<file path="config.mk">
export PLATFORM = asap7
export DESIGN_NAME = task_parser
export DESIGN_NICKNAME = d
export VERILOG_FILES = /design/src/rtl/task_parser.sv
export SDC_FILE = /design/constraint.sdc
export NUM_CORES = 1
export LEC_CHECK = 0
export ABC_AREA = 0
export ABC_CLOCK_PERIOD_IN_PS = 466
export BUFFER_PORTS_ARGS = -buffer_cell BUFx4_ASAP7_75t_R
export CAP_MARGIN = 20
export CORE_UTILIZATION = 55
export CORNER = TC
export DETAILED_ROUTE_END_ITERATION = 8
export PLACE_DENSITY = 0.82
export SLEW_MARGIN = 20
export SYNTH_ARGS = -nofsm -noshare
export SYNTH_HDL_FRONTEND = slang
export SYNTH_SLANG_ARGS = --single-unit
export TNS_END_PERCENT = 50
</file>
<file path="constraint.sdc">
# times in ps, capacitances in fF
create_clock -name clk -period 466 [get_ports clk]
set_input_delay 23.3 -clock clk [delete_from_list [all_inputs] [get_ports clk]]
set_output_delay 23.3 -clock clk [all_outputs]
set_load 2 [all_outputs]
</file>
<file path="src/rtl/task_parser.sv">
// Task front-end: parses opcode/length frames from an Avalon-ST sink, dispatches OUT tasks, returns one response word per task.
// Optional TASK_PARSER_ECHO_EN: response word carries {opcode[15:0], code[15:0]} instead of the bare code.
module task_parser #(
    parameter logic [31:0] OPCODE_OUT    = 32'h1,
    parameter logic [31:0] MAX_LEN_BYTES = 32'd64,
    parameter logic [31:0] WORD_TIMEOUT  = 32'd1000,
    parameter logic [31:0] RESP_TIMEOUT  = 32'd200000
) (
    input  logic        clk,
    input  logic        rst,
    output logic        asi_task_ready,
    input  logic        asi_task_valid,
    input  logic [31:0] asi_task_data,
    output logic        task_valid,
    output logic [31:0] len_bytes,
    output logic [31:0] out_strobe,
    input  logic        resp_valid,
    input  logic [31:0] resp,
    input  logic        aso_resp_ready,
    output logic        aso_resp_valid,
    output logic [31:0] aso_resp_data
);

    // Mirrors task_icd_pkg
    localparam logic [31:0] HEADER_WORDS   = 32'd2;
    localparam logic [31:0] TASK_VALID     = 32'h0000_00A0;
    localparam logic [31:0] HEADER_INVALID = 32'h0000_00E1;
    localparam logic [31:0] EXE_ERROR      = 32'h0000_00E2;

    typedef enum logic [2:0] {
        HDR_OP, HDR_LEN, PAYLOAD, DRAIN, DISPATCH, WAIT_RESP, SEND_RESP
    } state_t;

    state_t      state_q, state_d;
    logic [31:0] opcode_q, opcode_d;
    logic [31:0] len_q, len_d;
    logic [31:0] words_q, words_d;
    logic [31:0] strobe_q, strobe_d;
    logic        first_q, first_d;
    logic [31:0] idle_q, idle_d;
    logic [31:0] resp_cnt_q, resp_cnt_d;
    logic [31:0] code_q, code_d;
    logic [31:0] len_out_q, len_out_d;
    logic [31:0] strobe_out_q, strobe_out_d;
    logic        aso_valid_q, aso_valid_d;
    logic [31:0] aso_data_q, aso_data_d;

    logic        xfer;
    logic        len_bad;
    logic [31:0] payload_words;
    logic [31:0] resp_word;

    function automatic logic [31:0] sat_inc(input logic [31:0] v);
        return (v == 32'hFFFF_FFFF) ? v : v + 32'd1;
    endfunction

    assign asi_task_ready = (state_q == HDR_OP) || (state_q == HDR_LEN) ||
                            (state_q == PAYLOAD) || (state_q == DRAIN);
    assign xfer           = asi_task_valid & asi_task_ready;
    assign len_bad        = (asi_task_data[1:0] != 2'b00) || (asi_task_data < 32'd8) ||
                            (asi_task_data > MAX_LEN_BYTES);
    assign payload_words  = {2'b00, asi_task_data[31:2]} - HEADER_WORDS;

`ifdef TASK_PARSER_ECHO_EN
    assign resp_word = {opcode_q[15:0], code_q[15:0]};
`else
    assign resp_word = code_q;
`endif

    always_comb begin
        state_d      = state_q;
        opcode_d     = opcode_q;
        len_d        = len_q;
        words_d      = words_q;
        strobe_d     = strobe_q;
        first_d      = first_q;
        idle_d       = idle_q;
        resp_cnt_d   = resp_cnt_q;
        code_d       = code_q;
        len_out_d    = len_out_q;
        strobe_out_d = strobe_out_q;
        aso_valid_d  = aso_valid_q;
        aso_data_d   = aso_data_q;

        unique case (state_q)
            HDR_OP: begin
                idle_d = '0;
                if (xfer) begin
                    opcode_d = asi_task_data;
                    state_d  = HDR_LEN;
                end
            end
            HDR_LEN: begin
                if (xfer) begin
                    idle_d = '0;
                    len_d  = asi_task_data;
                    if (len_bad) begin
                        code_d  = HEADER_INVALID;
                        state_d = SEND_RESP;
                    end else if (payload_words == '0) begin
                        if (opcode_q == OPCODE_OUT) begin
                            len_out_d    = asi_task_data;
                            strobe_out_d = '0;
                            state_d      = DISPATCH;
                        end else begin
                            code_d  = HEADER_INVALID;
                            state_d = SEND_RESP;
                        end
                    end else begin
                        words_d = payload_words;
                        first_d = 1'b1;
                        state_d = (opcode_q == OPCODE_OUT) ? PAYLOAD : DRAIN;
                    end
                end else if (sat_inc(idle_q) >= WORD_TIMEOUT) begin
                    code_d  = EXE_ERROR;
                    state_d = SEND_RESP;
                end else begin
                    idle_d = sat_inc(idle_q);
                end
            end
            PAYLOAD, DRAIN: begin
                if (xfer) begin
                    idle_d  = '0;
                    first_d = 1'b0;
                    words_d = words_q - 32'd1;
                    if (first_q) begin
                        strobe_d = asi_task_data;
                    end
                    if (words_q == 32'd1) begin
                        if (state_q == PAYLOAD) begin
                            len_out_d    = len_q;
                            strobe_out_d = first_q ? asi_task_data : strobe_q;
                            state_d      = DISPATCH;
                        end else begin
                            code_d  = HEADER_INVALID;
                            state_d = SEND_RESP;
                        end
                    end
                end else if (sat_inc(idle_q) >= WORD_TIMEOUT) begin
                    code_d  = EXE_ERROR;
                    state_d = SEND_RESP;
                end else begin
                    idle_d = sat_inc(idle_q);
                end
            end
            DISPATCH: begin
                resp_cnt_d = '0;
                state_d    = WAIT_RESP;
            end
            WAIT_RESP: begin
                // A response arriving on the timeout cycle still wins
                if (resp_valid) begin
                    code_d  = resp;
                    state_d = SEND_RESP;
                end else if (sat_inc(resp_cnt_q) >= RESP_TIMEOUT) begin
                    code_d  = EXE_ERROR;
                    state_d = SEND_RESP;
                end else begin
                    resp_cnt_d = sat_inc(resp_cnt_q);
                end
            end
            SEND_RESP: begin
                if (!aso_valid_q) begin
                    aso_valid_d = 1'b1;
                    aso_data_d  = resp_word;
                end else if (aso_resp_ready) begin
                    aso_valid_d = 1'b0;
                    state_d     = HDR_OP;
                end
            end
            default: state_d = HDR_OP;
        endcase
    end

    always_ff @(posedge clk) begin
        if (rst) begin
            state_q      <= HDR_OP;
            opcode_q     <= '0;
            len_q        <= '0;
            words_q      <= '0;
            strobe_q     <= '0;
            first_q      <= 1'b0;
            idle_q       <= '0;
            resp_cnt_q   <= '0;
            code_q       <= '0;
            len_out_q    <= '0;
            strobe_out_q <= '0;
            aso_valid_q  <= 1'b0;
            aso_data_q   <= '0;
        end else begin
            state_q      <= state_d;
            opcode_q     <= opcode_d;
            len_q        <= len_d;
            words_q      <= words_d;
            strobe_q     <= strobe_d;
            first_q      <= first_d;
            idle_q       <= idle_d;
            resp_cnt_q   <= resp_cnt_d;
            code_q       <= code_d;
            len_out_q    <= len_out_d;
            strobe_out_q <= strobe_out_d;
            aso_valid_q  <= aso_valid_d;
            aso_data_q   <= aso_data_d;
        end
    end

    assign task_valid     = (state_q == DISPATCH);
    assign len_bytes      = len_out_q;
    assign out_strobe     = strobe_out_q;
    assign aso_resp_valid = aso_valid_q;
    assign aso_resp_data  = aso_data_q;

endmodule

</file>
# Word level (Yosys, flattened, before mapping)

Index checks and enable logic that the tools add are counted.

Flip-flop bits (word level): 325
Bits of input ports: 69

Add/sub/neg operators: 4
Magnitude comparators: 4
Equal/unequal tests: 29
Multiplexer cells: 63
Bitwise operators: 2
Reduce and logical (&&, ||, !) cells: 24

Operators with widths:

| cell                    | number |
|---|---|
| $mux W32                | 35 |
| $pmux W32 S2            | 5 |
| $pmux W32 S3            | 1 |
| $add A32 B1 Y32 const B | 2 |
| $eq A32 B1 Y1 const B   | 2 |
| $eq A32 B32 Y1 const B  | 2 |
| $mux W3                 | 11 |
| $ge A32 B10 Y1 const B  | 1 |
| $ge A32 B18 Y1 const B  | 1 |
| $gt A32 B7 Y1 const B   | 1 |
| $logic_not A32 Y1       | 1 |
| $lt A32 B4 Y1 const B   | 1 |
| $sub A32 B1 Y32 const B | 1 |
| $sub A30 B2 Y31 const B | 1 |
| $ne A2 B2 Y1 const B    | 11 |
| $pmux W3 S6             | 1 |
| $ne A3 B3 Y1 const B    | 4 |
| $reduce_and A2 Y1       | 5 |
| $reduce_and A5 Y1       | 2 |
| $eq A3 B3 Y1 const B    | 3 |
| $reduce_and A8 Y1       | 1 |
| $reduce_bool A2 Y1      | 4 |
| $mux W1                 | 7 |
| $eq A3 B2 Y1 const B    | 2 |
| other kinds (15)        | 21 |

# Longest topological paths before layout

Gate-level depths: netlist of run 1.

Word-level depth: 7
Mapped depth: 15
Mapped depth without buffers: 9

# Worst setup path after synthesis of run 1

Ideal clock, no wire load.

Path type: flip-flop to flip-flop
Start point: register idle_q[1]
End point: register code_q[24]
Library setup time: 20.4 ps
Arrival time: 481.8 ps
Required time: 445.6 ps
Slack: -36.3 ps
Stages on the path, launching flop included: 13
Buffers on the path: 3
Period minus slack after synthesis: 502.3 ps
Path through: DFFHQNx1 -> OR5x1 -> BUFx2 -> OR4x1 -> OR2x2 -> BUFx3 -> OR4x1 -> OR3x1 -> AOI211x1 -> AND5x1 -> OR2x2 -> BUFx3 -> AO32x1

Longest elaborated chain between the ends: 6

Ends and longest elaborated chain:

| what                                                     | RTL line | source |
|---|---|---|
| from (decl)                                              | 40       | `logic [31:0] idle_q, idle_d;` |
| from (signal assigned)                                   | 197      | `idle_q <= idle_d;` |
| $add A32 B1 Y32 / $eq A32 B32 Y1 (equally long branches) | 54       | `return (v == 32'hFFFF_FFFF) ? v : v + 32'd1;` |
| $mux W32 (*)                                             | n/a      |  |
| $ge A32 B10 Y1 (*)                                       | 114, 139 |  |
| $mux W32 (*)                                             | n/a      |  |
| $mux W32, on equally long branches                       | n/a      |  |
| $pmux W32 S3 (*)                                         | n/a      |  |
| to (signal assigned)                                     | 199      | `code_q <= code_d;` |
| to (decl)                                                | 42       | `logic [31:0] code_q, code_d;` |

Every way passes the cells marked *; elsewhere a longest branch is shown, timed or not.
A chain may end at the register's enable or synchronous reset.

# Worst setup path after layout of run 1

Start point: register resp_cnt_q[12]
End point: register resp_cnt_q[2]

Longest elaborated chain between the ends: 5

Ends and longest elaborated chain:

| what                                                               | RTL line | source |
|---|---|---|
| from (decl)                                                        | 41       | `logic [31:0] resp_cnt_q, resp_cnt_d;` |
| from (signal assigned)                                             | 198      | `resp_cnt_q <= resp_cnt_d;` |
| $add A32 B1 Y32 / $eq A32 B32 Y1 (equally long branches)           | 54       |  |
| $mux W32 (*)                                                       | n/a      |  |
| $ge A32 B18 Y1 / $mux W32 (equally long branches)                  | n/a      |  |
| $ne A2 B2 Y1 (no line) / $mux W32 (equally long branches)          | n/a      |  |
| $reduce_and A3 Y1 (no line) / $pmux W32 S2 (equally long branches) | n/a      |  |

Every way passes the cells marked *; elsewhere a longest branch is shown, timed or not. The select of a mux whose other input is x is not followed.

==> results of run 1 <==
## layout make-up
class                      count  area (um2)  share of cell area [%]
clock buffer                  63        8.82                    3.02
inverter                     194        8.53                    2.92
timing repair buffer         488        44.4                    15.2
tap                          156        4.55                    1.56
sequential                   325        94.8                    32.5
clock inverter                 1       0.350                   0.120
multi-input combinational   1251         131                    44.7
## metrics by stage
stage,area (um2),total power (W),setup TNS (ps),hold slack (ps)
floorplan,247,0.00219,-914,32.6
global placement,269,0.00238,-275,57.7
detailed placement,269,0.00239,-842,57.9
CTS,291,0.00303,0,0.0365
global route,292,0.00313,0,0.310
finish,292,0.00305,0,6.73
## what timing repair did
item                                    in CTS  in global routing
pin swaps                                    0                  6
setup buffers                                0                  3
hold buffers                               170                 15
endpoints found under the setup margin      18                 43
hold endpoints to repair                   121                 24
gates resized for setup                      1                  3
## how the worst min path moves through the flow
stage                            from        endpoint  slack (ps)  depth (start not counted)
detailed placement     resp_cnt_q[31]  resp_cnt_q[31]          58                          1
CTS                 asi_task_data[24]       len_q[24]        0.04                          4
floorplan                     resp[5]       code_q[5]          33                          2
finish               asi_task_data[1]        len_q[1]           7                          4
global placement       resp_cnt_q[31]  resp_cnt_q[31]          58                          1
global route         asi_task_data[9]     opcode_q[9]         0.3                          4
## layer usage
| metal | vias to the layer above | part of all wire (%) |
|---|---|---|
| M1 | 7424 | - |
| M2 | 10400 | 34 |
| M3 | 1379 | 51 |
| M4 | 194 | 12 |
| M5 | 0 | 3.0 |
| M6 | 0 | 0 |
| M7 | - | 0 |
## cells by family (layout without fill, tap and decap cells)
logic type,Yosys count,in the layout,share of synthesized area (%)
xor+xnor,27,27,1.76
simple gates,680,680,25.4
flops,325,325,38.5
buf+inv,347,746,8.49
compound gates,544,544,25.9
## tightest hold or removal path: stages
cell,delay [ps]
BUFx2,15
BUFx4,28
BUFx2,23
OA211x2,31
## state kept, by name (all words and copies together) (netlist names)
signal and cells:
aso_resp_data 32, aso_resp_valid 1, code_q 32, first_q 1
idle_q 32, len_bytes 32, len_q 32, opcode_q 32
out_strobe 32, resp_cnt_q 32, state_q 3, strobe_q 32
words_q 32
## cells in the mapped netlist (35+ instances only)
cell,count,area (um2)
DFFHQNx1,325,94.8
AND2x2,53,4.64
INVx1,194,8.49
OAI22x1,35,5.10
AOI21x1,43,5.02
BUFx2,128,9.33
OA211x2,181,21.1
OR4x1,42,4.29
OR2x2,42,3.67
AO21x1,137,12.0
NOR2x1,150,13.1
NAND2x1,210,18.4
OR3x1,73,6.39
AND3x1,40,3.50
## where the power goes
part           internal (W)  switching [W]
clock              0.000348       0.000290
sequential          0.00106      0.0000803
combinational      0.000591       0.000681
total               0.00200        0.00105
## placed cells by master (no fill, tap or decap), types with 4 or more instances in the layout
cell type	n
OA31x2	8
AND2x2	53
AO32x1	34
OR2x2	42
AOI221x1	13
AO21x1	134
AND3x1	40
INVx1	193
NAND2x1	210
AOI211x1	9
BUFx6f	25
OAI22x1	35
BUFx2	205
DFFHQNx1	324
BUFx8	36
BUFx4	172
AND5x1	12
AND4x1	28
OA21x2	32
OA211x2	181
AOI21x1	43
NOR2x1	150
OR4x1	41
XOR2x2	12
NOR3x1	10
XNOR2x2	15
OA221x2	4
BUFx3	109
OR5x1	11
OR3x1	72
AND2x4	8
OAI21x1	34
==> out/summary.txt, run 1 <==
Outcome: finished, final reports clean
Routing usage on M3: 27.0%
Worst-case clock buffer depth: 3
Post-route ant nets: 0
Setup WS pre-CTS: -17.2 ps
Die height: 23.2 um
CP endpoint kind: flip-flop
Row Count: 78
GR Util M2: 28.2%
Number of global-route vias before repair: 17400
Gr usage total: 12.6%
Ys flop type: DFFHQNx1
Gpl congestion: 0.618
Fin cells: 2478
Fmax: 2.19 GHz
R2R setup slack: 9 ps
Worst path required time: 547 ps
Unique masters post-synth: 39
IO Pins: 168
IO Port Bufs: 167
Reg-to-Reg End: resp_cnt_q[2]
WL/cell: 2.33 um
Post-synthesis net count: 1992
Share of flip-flops with an asynchronous set or reset: 0%
Pwr Density: 10400 mW/mm2
First-pass GRT wire length: 8900 um
Synth Cell Area: 246 um2
# DRC: 0
M4 WL: 709 um
Final wirelength: 5770 um
Crit path DAT: 538 ps
Vias/cell: 7.84
Crit path to: resp_cnt_q[2]
Initial Utilization: 55.4%
Setup WS post-layout: 9.10 ps
Rel. slew slack: 33.9%
Via count: 19400
Dpl hpwl: 3860 um
Wl on M2: 1950 um
Latest clock arrival within the worst-skew pair: 103 ps
DR iter-0 viols: 621
Lkg Pwr: 289 nW
Worst R2R Path Depth: 11
M3 wire len: 2930 um
Synthesis-to-layout area growth: 18.6%
CP max-delay cell: OR5x1
Final core occ: 65.7%
Final hold viol count: 0
Die Wd: 23.2 um
Final Skew: 9.55 ps
Die Area: 536 um2
CTS H-tree depth: 2
Least-Margin Pin Slew: 211 ps
Most frequent CP cell: AOI21x1
Number of synthesized register bits: 325
Core ar.: 445 um2
Post-layout minimum cycle time: 457 ps
Worst min path class: input port to flip-flop
Yosys Warn Count: 1
Total global routing overflow: 0
Delay-heaviest family, CP: simple AND/OR/NAND/NOR gates
Fill count: 1978
Most Used Layer, Global Route: M2
Clk pin slew, worst setup/hold paths: 15 ps
Largest net degree at the start of global routing: 70
Average size of a mapped cell: 0.128 um2
CTS tree: done
Worst vdd ir: 5.14 mV
# diodes: 0
WS Path Type: flip-flop to flip-flop
# Max-Cap Violations: 0
Worst path cell trace: OR5x1 > OR3x2 > OA211x2 > XNOR2x2 > AND5x1 > AOI21x1 > AO21x2 > BUFx6f > BUFx3 > AO21x1 > AOI21x1
Final period util: 98.0%
Clock net sink count: 325
Critical Path Stages: 11
Num CTS Buffers: 40
Pre-antenna DRT Iters: 4
Final max-slew violation count: 0
CP startpoint: resp_cnt_q[12]
Max incr delay on CP: 69 ps
CP max FO: 8
Post-synthesis sequential area ratio: 38.5%
Worst Path Buf+Inv: 2
Reg-to-reg startpoint: resp_cnt_q[12]
Share of cells above drive strength 1: 39.7%
# nets final: 2369
Placed insts: 2226
Cells after Synth: 1923
M4 Use GR: 3.11%
Setup violators final: 0
Startpoint Class: flip-flop
Unrepaired setup endpoints after global routing: false
Root buf cell: BUFx4
Note: power is estimated with default switching activity, not from simulation.
==> run 2: changes to the inputs <==
--- a/config.mk
+++ b/config.mk
@@ -6,7 +6,7 @@
 export NUM_CORES = 1
 export LEC_CHECK = 0
 export ABC_AREA = 0
-export ABC_CLOCK_PERIOD_IN_PS = 466
+export ABC_CLOCK_PERIOD_IN_PS = 420
 export BUFFER_PORTS_ARGS = -buffer_cell BUFx4_ASAP7_75t_R
 export CAP_MARGIN = 20
 export CORE_UTILIZATION = 55
==> constraint.sdc (replaced) <==
# times in ps, capacitances in fF
create_clock -name clk -period 420 [get_ports clk]
set_input_delay 21 -clock clk [delete_from_list [all_inputs] [get_ports clk]]
set_output_delay 21 -clock clk [all_outputs]
set_load 2 [all_outputs]
==> run 2 against run 1 <==
Compared with the run above:
- the run now ends with negative setup slack unresolved
- critical path depth is the same
- worst hold slack better by 1.9 ps
- global-route usage is 0.58 points higher
- combinational power up 17%
==> out/summary.txt, run 2 (synthesized netlist as in run 1, its figures left out) <==
Post-layout minimum cycle time: 441 ps (was 457 ps)
Share of cells above drive strength 1: 43.3% (was 39.7%)
CTS H-tree depth: 2 (unchanged)
Setup WS post-layout: -21.4 ps (was 9.10 ps)
Die height: 23.2 um (unchanged)
Worst-case clock buffer depth: 3 (unchanged)
Clock power frac: 21.2% (was 20.9%)
Commonest cells after routing, fill and taps aside: DFFHQNx1 (324), BUFx2 (210), NAND2x1 (208), BUFx3 (208), INVx1 (193) (was DFFHQNx1 (324), NAND2x1 (210), BUFx2 (205))
# DRC: 0 (unchanged)
IO Port Bufs: 167 (unchanged)
# Max-Cap Violations: 0 (unchanged)
M3 wire len: 3150 um (was 2930 um)
Placed insts: 2322 (was 2226)
Worst path required time: 500 ps (was 547 ps)
Largest net degree at the start of global routing: 118 (was 70)
Pre-antenna DRT Iters: 4 (unchanged)
Outcome: finished, violations left (was finished, final reports clean)
Hold Slack: 8.62 ps (was 6.73 ps)
Sw frac: 34.3% (was 34.5%)
Pwr Density: 11400 mW/mm2 (was 10400 mW/mm2)
Logic gate share of total power: 42.5% (was 41.7%)
Fin cells: 2598 (was 2478)
Fmax: 2.27 GHz (was 2.19 GHz)
Gpl congestion: 0.595 (was 0.618)
Clk pin slew, worst setup/hold paths: 15 ps (about the same)
Clock net sink count: 325 (unchanged)
Root buf cell: BUFx4 (unchanged)
Final Skew: 9.41 ps (was 9.55 ps)
Row Count: 78 (unchanged)
Pint: 0.00228 W (was 0.00200 W)
IO Pins: 168 (unchanged)
Fill count: 1988 (was 1978)
Final max-slew violation count: 0 (unchanged)
Dpl hpwl: 4050 um (was 3860 um)
CP endpoint kind: flip-flop (unchanged)
Vias/cell: 7.74 (was 7.84)
Commonest non-fill, non-tap cell in the layout: DFFHQNx1 (unchanged)
P_sw: 0.00119 W (was 0.00105 W)
Final wirelength: 6080 um (was 5770 um)
Synthesis-to-layout area growth: 23.7% (was 18.6%)
Total global routing overflow: 0 (unchanged)
First-pass GRT wire length: 9270 um (was 8900 um)
Latest clock arrival within the worst-skew pair: 104 ps (was 103 ps)
# diodes: 0 (unchanged)
# nets final: 2487 (was 2369)
Crit path DAT: 522 ps (was 538 ps)
Rel. slew slack: 35.5% (was 33.9%)
R2R setup slack: -21 ps (was 9 ps)
Unrepaired setup endpoints after global routing: true (was false)
Core ar.: 445 um2 (unchanged)
DR iter-0 viols: 532 (was 621)
Post-route ant nets: 0 (unchanged)
Final period util: 105% (was 98.0%)
Least-Margin Pin Slew: 206 ps (was 211 ps)
Number of global-route vias before repair: 18200 (was 17400)
Total power draw: 0.00348 W (was 0.00305 W)
Wl on M2: 1990 um (was 1950 um)
Via count: 20100 (was 19400)
CTS tree: done (unchanged)
Final hold viol count: 0 (unchanged)
Num CTS Buffers: 40 (unchanged)
Startpoint Class: flip-flop (unchanged)
Sequential share of power: 36.3% (was 37.4%)
Die Wd: 23.2 um (unchanged)
M4 WL: 700 um (was 709 um)
Worst min path class: input port to flip-flop (unchanged)
WS Path Type: flip-flop to flip-flop (unchanged)
WL/cell: 2.34 um (was 2.33 um)
Worst vdd ir: 5.20 mV (was 5.14 mV)
Die Area: 536 um2 (unchanged)
CP max FO: 7 (was 8)
Lkg Pwr: 313 nW (was 289 nW)
Initial Utilization: 55.4% (unchanged)
Setup violators final: 80 (was 0)
Gr usage total: 13.2% (was 12.6%)
Violated checks: negative setup slack
==> run 2: cell count changes in the layout (fill, tap and decap cells not counted), sizes merged <==
cell | before | now
BUF | 551 | 671
==> run 2: critical path, cell delays in order, from the launching register on <==
cell,delay [ps]
DFFHQNx1,53
OR5x1,54
OR4x1,43
OR2x2,35
OR4x1,41
BUFx3,26
NAND3x2,19
AOI211x1,26
AND5x2,38
OR2x6,34
BUFx6f,24
AOI221x1,20
==> run 2: layout make-up <==
| class | count | area [um2] | area share (%) |
|---|---|---|---|
| flip-flops and latches | 325 | 94.8 | 31.1 |
| repair buffers | 606 | 55.1 | 18.1 |
| clock buffers | 65 | 9.32 | 3.06 |
| inverters | 194 | 8.53 | 2.80 |
| clock inverters | 1 | 0.350 | 0.115 |
| multi-input cells | 1251 | 132 | 43.3 |
| well taps | 156 | 4.55 | 1.49 |
==> run 2: power groups by stage <==
stage / clock (W) / sequential [W] / combinational [W]
final: 0.000736 / 0.00126 / 0.00148
after global routing: 0.000767 / 0.00127 / 0.00153
after CTS: 0.000736 / 0.00126 / 0.00145
after detailed placement: 0 / 0.00129 / 0.00140
after global placement: 0 / 0.00129 / 0.00138
after floorplan: 0 / 0.00128 / 0.00117
==> run 2: metal layers <==
layer	part of all wire, %	up-vias	GRT usage, %
M7	0.13	-	0
M6	0.082	4	0
M5	3.6	7	3.63
M4	12	170	2.70
M3	52	1431	29.0
M2	33	10800	28.5
M1	-	7661	-
==> run 2: timing repair <==
action | CTS | global route
cloned | 3 | 1
gates resized for setup | 15 | 8
endpoints found under the setup margin | 93 | 96
setup buffers | 9 | 3
hold buffers | 181 | 13
pin swaps | 61 | 27
hold endpoints to repair | 154 | 23
==> run 2: through the flow <==
| step | instance area, um2 | setup slack, ps | TNS, ps | utilization, % |
|---|---|---|---|---|
| 4_1_cts | 303 | -13.4 | -715 | 68.1 |
| 3_5_place_dp | 278 | -44.2 | -4835 | 62.6 |
| 3_3_place_gp | 278 | -39.2 | -3976 | 62.6 |
| 6_report | 305 | -21.4 | -1213 | 68.5 |
| 2_1_floorplan | 249 | -69.1 | -6421 | - |
| 5_1_grt | 305 | -30.7 | -1993 | 68.5 |
==> run 2: worst paths after layout <==
kind,from,to,cells past startpoint
max,idle_q[3],code_q[6],11
min,asi_task_data[13],opcode_q[13],4
max reg2reg,idle_q[3],code_q[6],11
min reg2reg,resp_cnt_q[31],resp_cnt_q[31],1
==> run 3: changes to the inputs <==
--- a/config.mk
+++ b/config.mk
@@ -6,13 +6,14 @@
 export NUM_CORES = 1
 export LEC_CHECK = 0
 export ABC_AREA = 0
-export ABC_CLOCK_PERIOD_IN_PS = 420
+export ABC_CLOCK_PERIOD_IN_PS = 570
 export BUFFER_PORTS_ARGS = -buffer_cell BUFx4_ASAP7_75t_R
 export CAP_MARGIN = 20
 export CORE_UTILIZATION = 55
 export CORNER = TC
 export DETAILED_ROUTE_END_ITERATION = 8
-export PLACE_DENSITY = 0.82
+export PLACE_DENSITY = 0.79
+export SETUP_SLACK_MARGIN = 10.0
 export SLEW_MARGIN = 20
 export SYNTH_ARGS = -nofsm -noshare
 export SYNTH_HDL_FRONTEND = slang
==> constraint.sdc (replaced) <==
# times in ps, capacitances in fF
create_clock -name clk -period 570 [get_ports clk]
set_input_delay 28.5 -clock clk [delete_from_list [all_inputs] [get_ports clk]]
set_output_delay 28.5 -clock clk [all_outputs]
set_load 2 [all_outputs]
==> run 3 against run 2 <==
Compared with the run above:
- the run now ends clean
- worst hold slack worse by 5.3 ps
- clock skew is 0.14 ps lower
- sequential power decreased by 26%
- sequential share of layout area grew 2.6 points
- design area decreased by 7.7%
- worst setup slack gained 51 ps
- routed wire length decreased by 9.2%
- total power fell by 29%
- utilization is 5.3 points lower
- non-clock buffer count down 238
- critical path type unchanged
- highest routed layer is now M5
==> out/summary.txt, run 3 (synthesized netlist as in run 1, its figures left out) <==
Synthesis-to-layout area growth: 14.3% (was 23.7%)
Total global routing overflow: 0 (unchanged)
Clk pin slew, worst setup/hold paths: 17 ps (was 15 ps)
# Max-Cap Violations: 0 (unchanged)
Die Wd: 23.2 um (unchanged)
TNS Setup: 0 ps (was -1213 ps)
Unrepaired setup endpoints after global routing: false (was true)
Multi-input gate area: 131 um2 (was 132 um2)
# DRC: 0 (unchanged)
Die Area: 536 um2 (unchanged)
Logic gate share of total power: 39.9% (was 42.5%)
Pre-antenna DRT Iters: 4 (unchanged)
Final Skew: 9.26 ps (was 9.41 ps)
IO Port Bufs: 167 (unchanged)
Fmax: 1.85 GHz (was 2.27 GHz)
Setup violators final: 0 (was 80)
WL/cell: 2.33 um (was 2.34 um)
Initial Utilization: 55.4% (unchanged)
Largest net degree at the start of global routing: 104 (was 118)
Outcome: finished, final reports clean (was finished, violations left)
Core ar.: 445 um2 (unchanged)
Lkg Pwr: 269 nW (was 313 nW)
Clock power frac: 22.1% (was 21.2%)
WS Path Type: flip-flop to flip-flop (unchanged)
Post-route ant nets: 0 (unchanged)
Crit path DAT: 629 ps (was 522 ps)
Number of global-route vias before repair: 16500 (was 18200)
Commonest non-fill, non-tap cell in the layout: DFFHQNx1 (unchanged)
CP endpoint kind: flip-flop (unchanged)
Commonest cells after routing, fill and taps aside: DFFHQNx1 (324), NAND2x1 (210), INVx1 (193) (was DFFHQNx1 (324), BUFx2 (210), NAND2x1 (208), BUFx3 (208), INVx1 (193))
CTS tree: done (unchanged)
Final wirelength: 5520 um (was 6080 um)
Root buf cell: BUFx4 (unchanged)
Final max-slew violation count: 0 (unchanged)
Post-layout minimum cycle time: 540 ps (was 441 ps)
Sw frac: 34.5% (was 34.3%)
Die height: 23.2 um (unchanged)
Fill count: 2099 (was 1988)
Delay-heaviest family, CP: simple AND/OR/NAND/NOR gates (unchanged)
DR iter-0 viols: 457 (was 532)
Latest clock arrival within the worst-skew pair: 103 ps (was 104 ps)
Worst vdd ir: 3.69 mV (was 5.20 mV)
Final core occ: 63.3% (was 68.5%)
Share of cells above drive strength 1: 36.4% (was 43.3%)
Row Count: 78 (unchanged)
Final period util: 94.8% (was 105%)
# nets final: 2249 (was 2487)
Num CTS Buffers: 40 (unchanged)
CTS H-tree depth: 2 (unchanged)
Worst min path class: input port to flip-flop (unchanged)
Worst path cell trace: OR4x1 > OR4x1 > OR2x2 > OR4x1 > OR3x1 > AOI211x1 > AND5x1 > OR2x4 > AO32x1 > BUFx2 (was OR5x1 > OR4x1 > OR2x2 > OR4x1 > BUFx3 > NAND3x2 > AOI211x1 > AND5x2 > OR2x6 > BUFx6f > AOI221x1)
Via count: 18700 (was 20100)
Least-Margin Pin Slew: 227 ps (was 206 ps)
Worst-case clock buffer depth: 3 (unchanged)
CP max-delay cell: DFFHQNx1 (was OR5x1)
Gpl congestion: 0.577 (was 0.595)
Max incr delay on CP: 74 ps (was 54 ps)
CP max FO: 30 (was 7)
Vias/cell: 7.91 (was 7.74)
Worst Path Buf+Inv: 1 (was 2)
Final hold viol count: 0 (unchanged)
Clock net sink count: 325 (unchanged)
# diodes: 0 (unchanged)
Pwr Density: 8780 mW/mm2 (was 11400 mW/mm2)
Gr usage total: 12.0% (was 13.2%)
Sequential share of power: 38.0% (was 36.3%)
Rel. slew slack: 29.2% (was 35.5%)
Reg area: 94.8 um2 (unchanged)
Startpoint Class: flip-flop (unchanged)
Post-CTS Setup Inserts: 0 (was 9)
IO Pins: 168 (unchanged)
Pint: 0.00162 W (was 0.00228 W)
Dpl hpwl: 3630 um (was 4050 um)
First-pass GRT wire length: 8480 um (was 9270 um)
Worst path required time: 659 ps (was 500 ps)
P_sw: 0.000852 W (was 0.00119 W)
Most frequent CP cell: OR4x1 (unchanged)
-- run 3: what timing repair did --
action                                  CTS  global route
endpoints found under the hold margin   149            16
endpoints found under the setup margin    0            20
hold buffers                            157            15
gates resized for setup                   0             1
-- run 3: final cells by class --
type | instances | area share, %
Inverter | 194 | 3.03
Sequential cell | 325 | 33.7
Clock inverter | 2 | 0.150
Clock buffer | 69 | 3.38
Tap cell | 156 | 1.62
Multi-Input combinational cell | 1251 | 46.4
Timing Repair Buffer | 368 | 11.7
-- run 3: metal layers --
| layer | wire [um] | track usage (%) | vias up |
|---|---|---|---|
| M1 | - | - | 7191 |
| M2 | 2020 | 28.7 | 10100 |
| M3 | 2700 | 24.3 | 1326 |
| M4 | 650 | 2.89 | 145 |
| M5 | 146 | 2.38 | 0 |
| M6 | 0 | 0 | 0 |
| M7 | 0 | 0 | - |
-- run 3: worst reg2reg max path: cells and delay by family (launching register included) --
kind | cells | stage delay [ps]
buf+inv | 1 | 20
compound gates | 2 | 88
simple gates | 7 | 346
flops | 1 | 74
-- run 3: power by group through the flow --
stage / registers (W) / clock network [W] / logic, W
detailed placement: 0.000961 / 0 / 0.000948
CTS: 0.000938 / 0.000549 / 0.000971
global placement: 0.000959 / 0 / 0.000939
floorplan: 0.000944 / 0 / 0.000843
global route: 0.000944 / 0.000571 / 0.00102
finish: 0.000938 / 0.000546 / 0.000984
-- run 3: path summary, 6_finish.rpt --
check | depth (start not counted) | slack (ps) | end | startpoint
worst min register to register | 1 | 59 | resp_cnt_q[31] | resp_cnt_q[31]
worst max register to register | 10 | 30 | code_q[4] | idle_q[10]
worst min-delay path | 3 | 3 | resp_cnt_q[1] | rst
worst max-delay path | 10 | 30 | code_q[4] | idle_q[10]
-- run 3: stage by stage --
stage	instances	area, um2	setup slack [ps]	hold WS (ps)	total power [W]
after floorplan	1923	246	67.7	37.8	0.00179
after global routing	2365	281	20.4	0.210	0.00254
after CTS	2349	280	25.6	1.41	0.00246
final	2365	281	29.6	3.30	0.00247
after detailed placement	2121	258	42.4	58.3	0.00191
after global placement	2121	258	49.9	57.3	0.00190
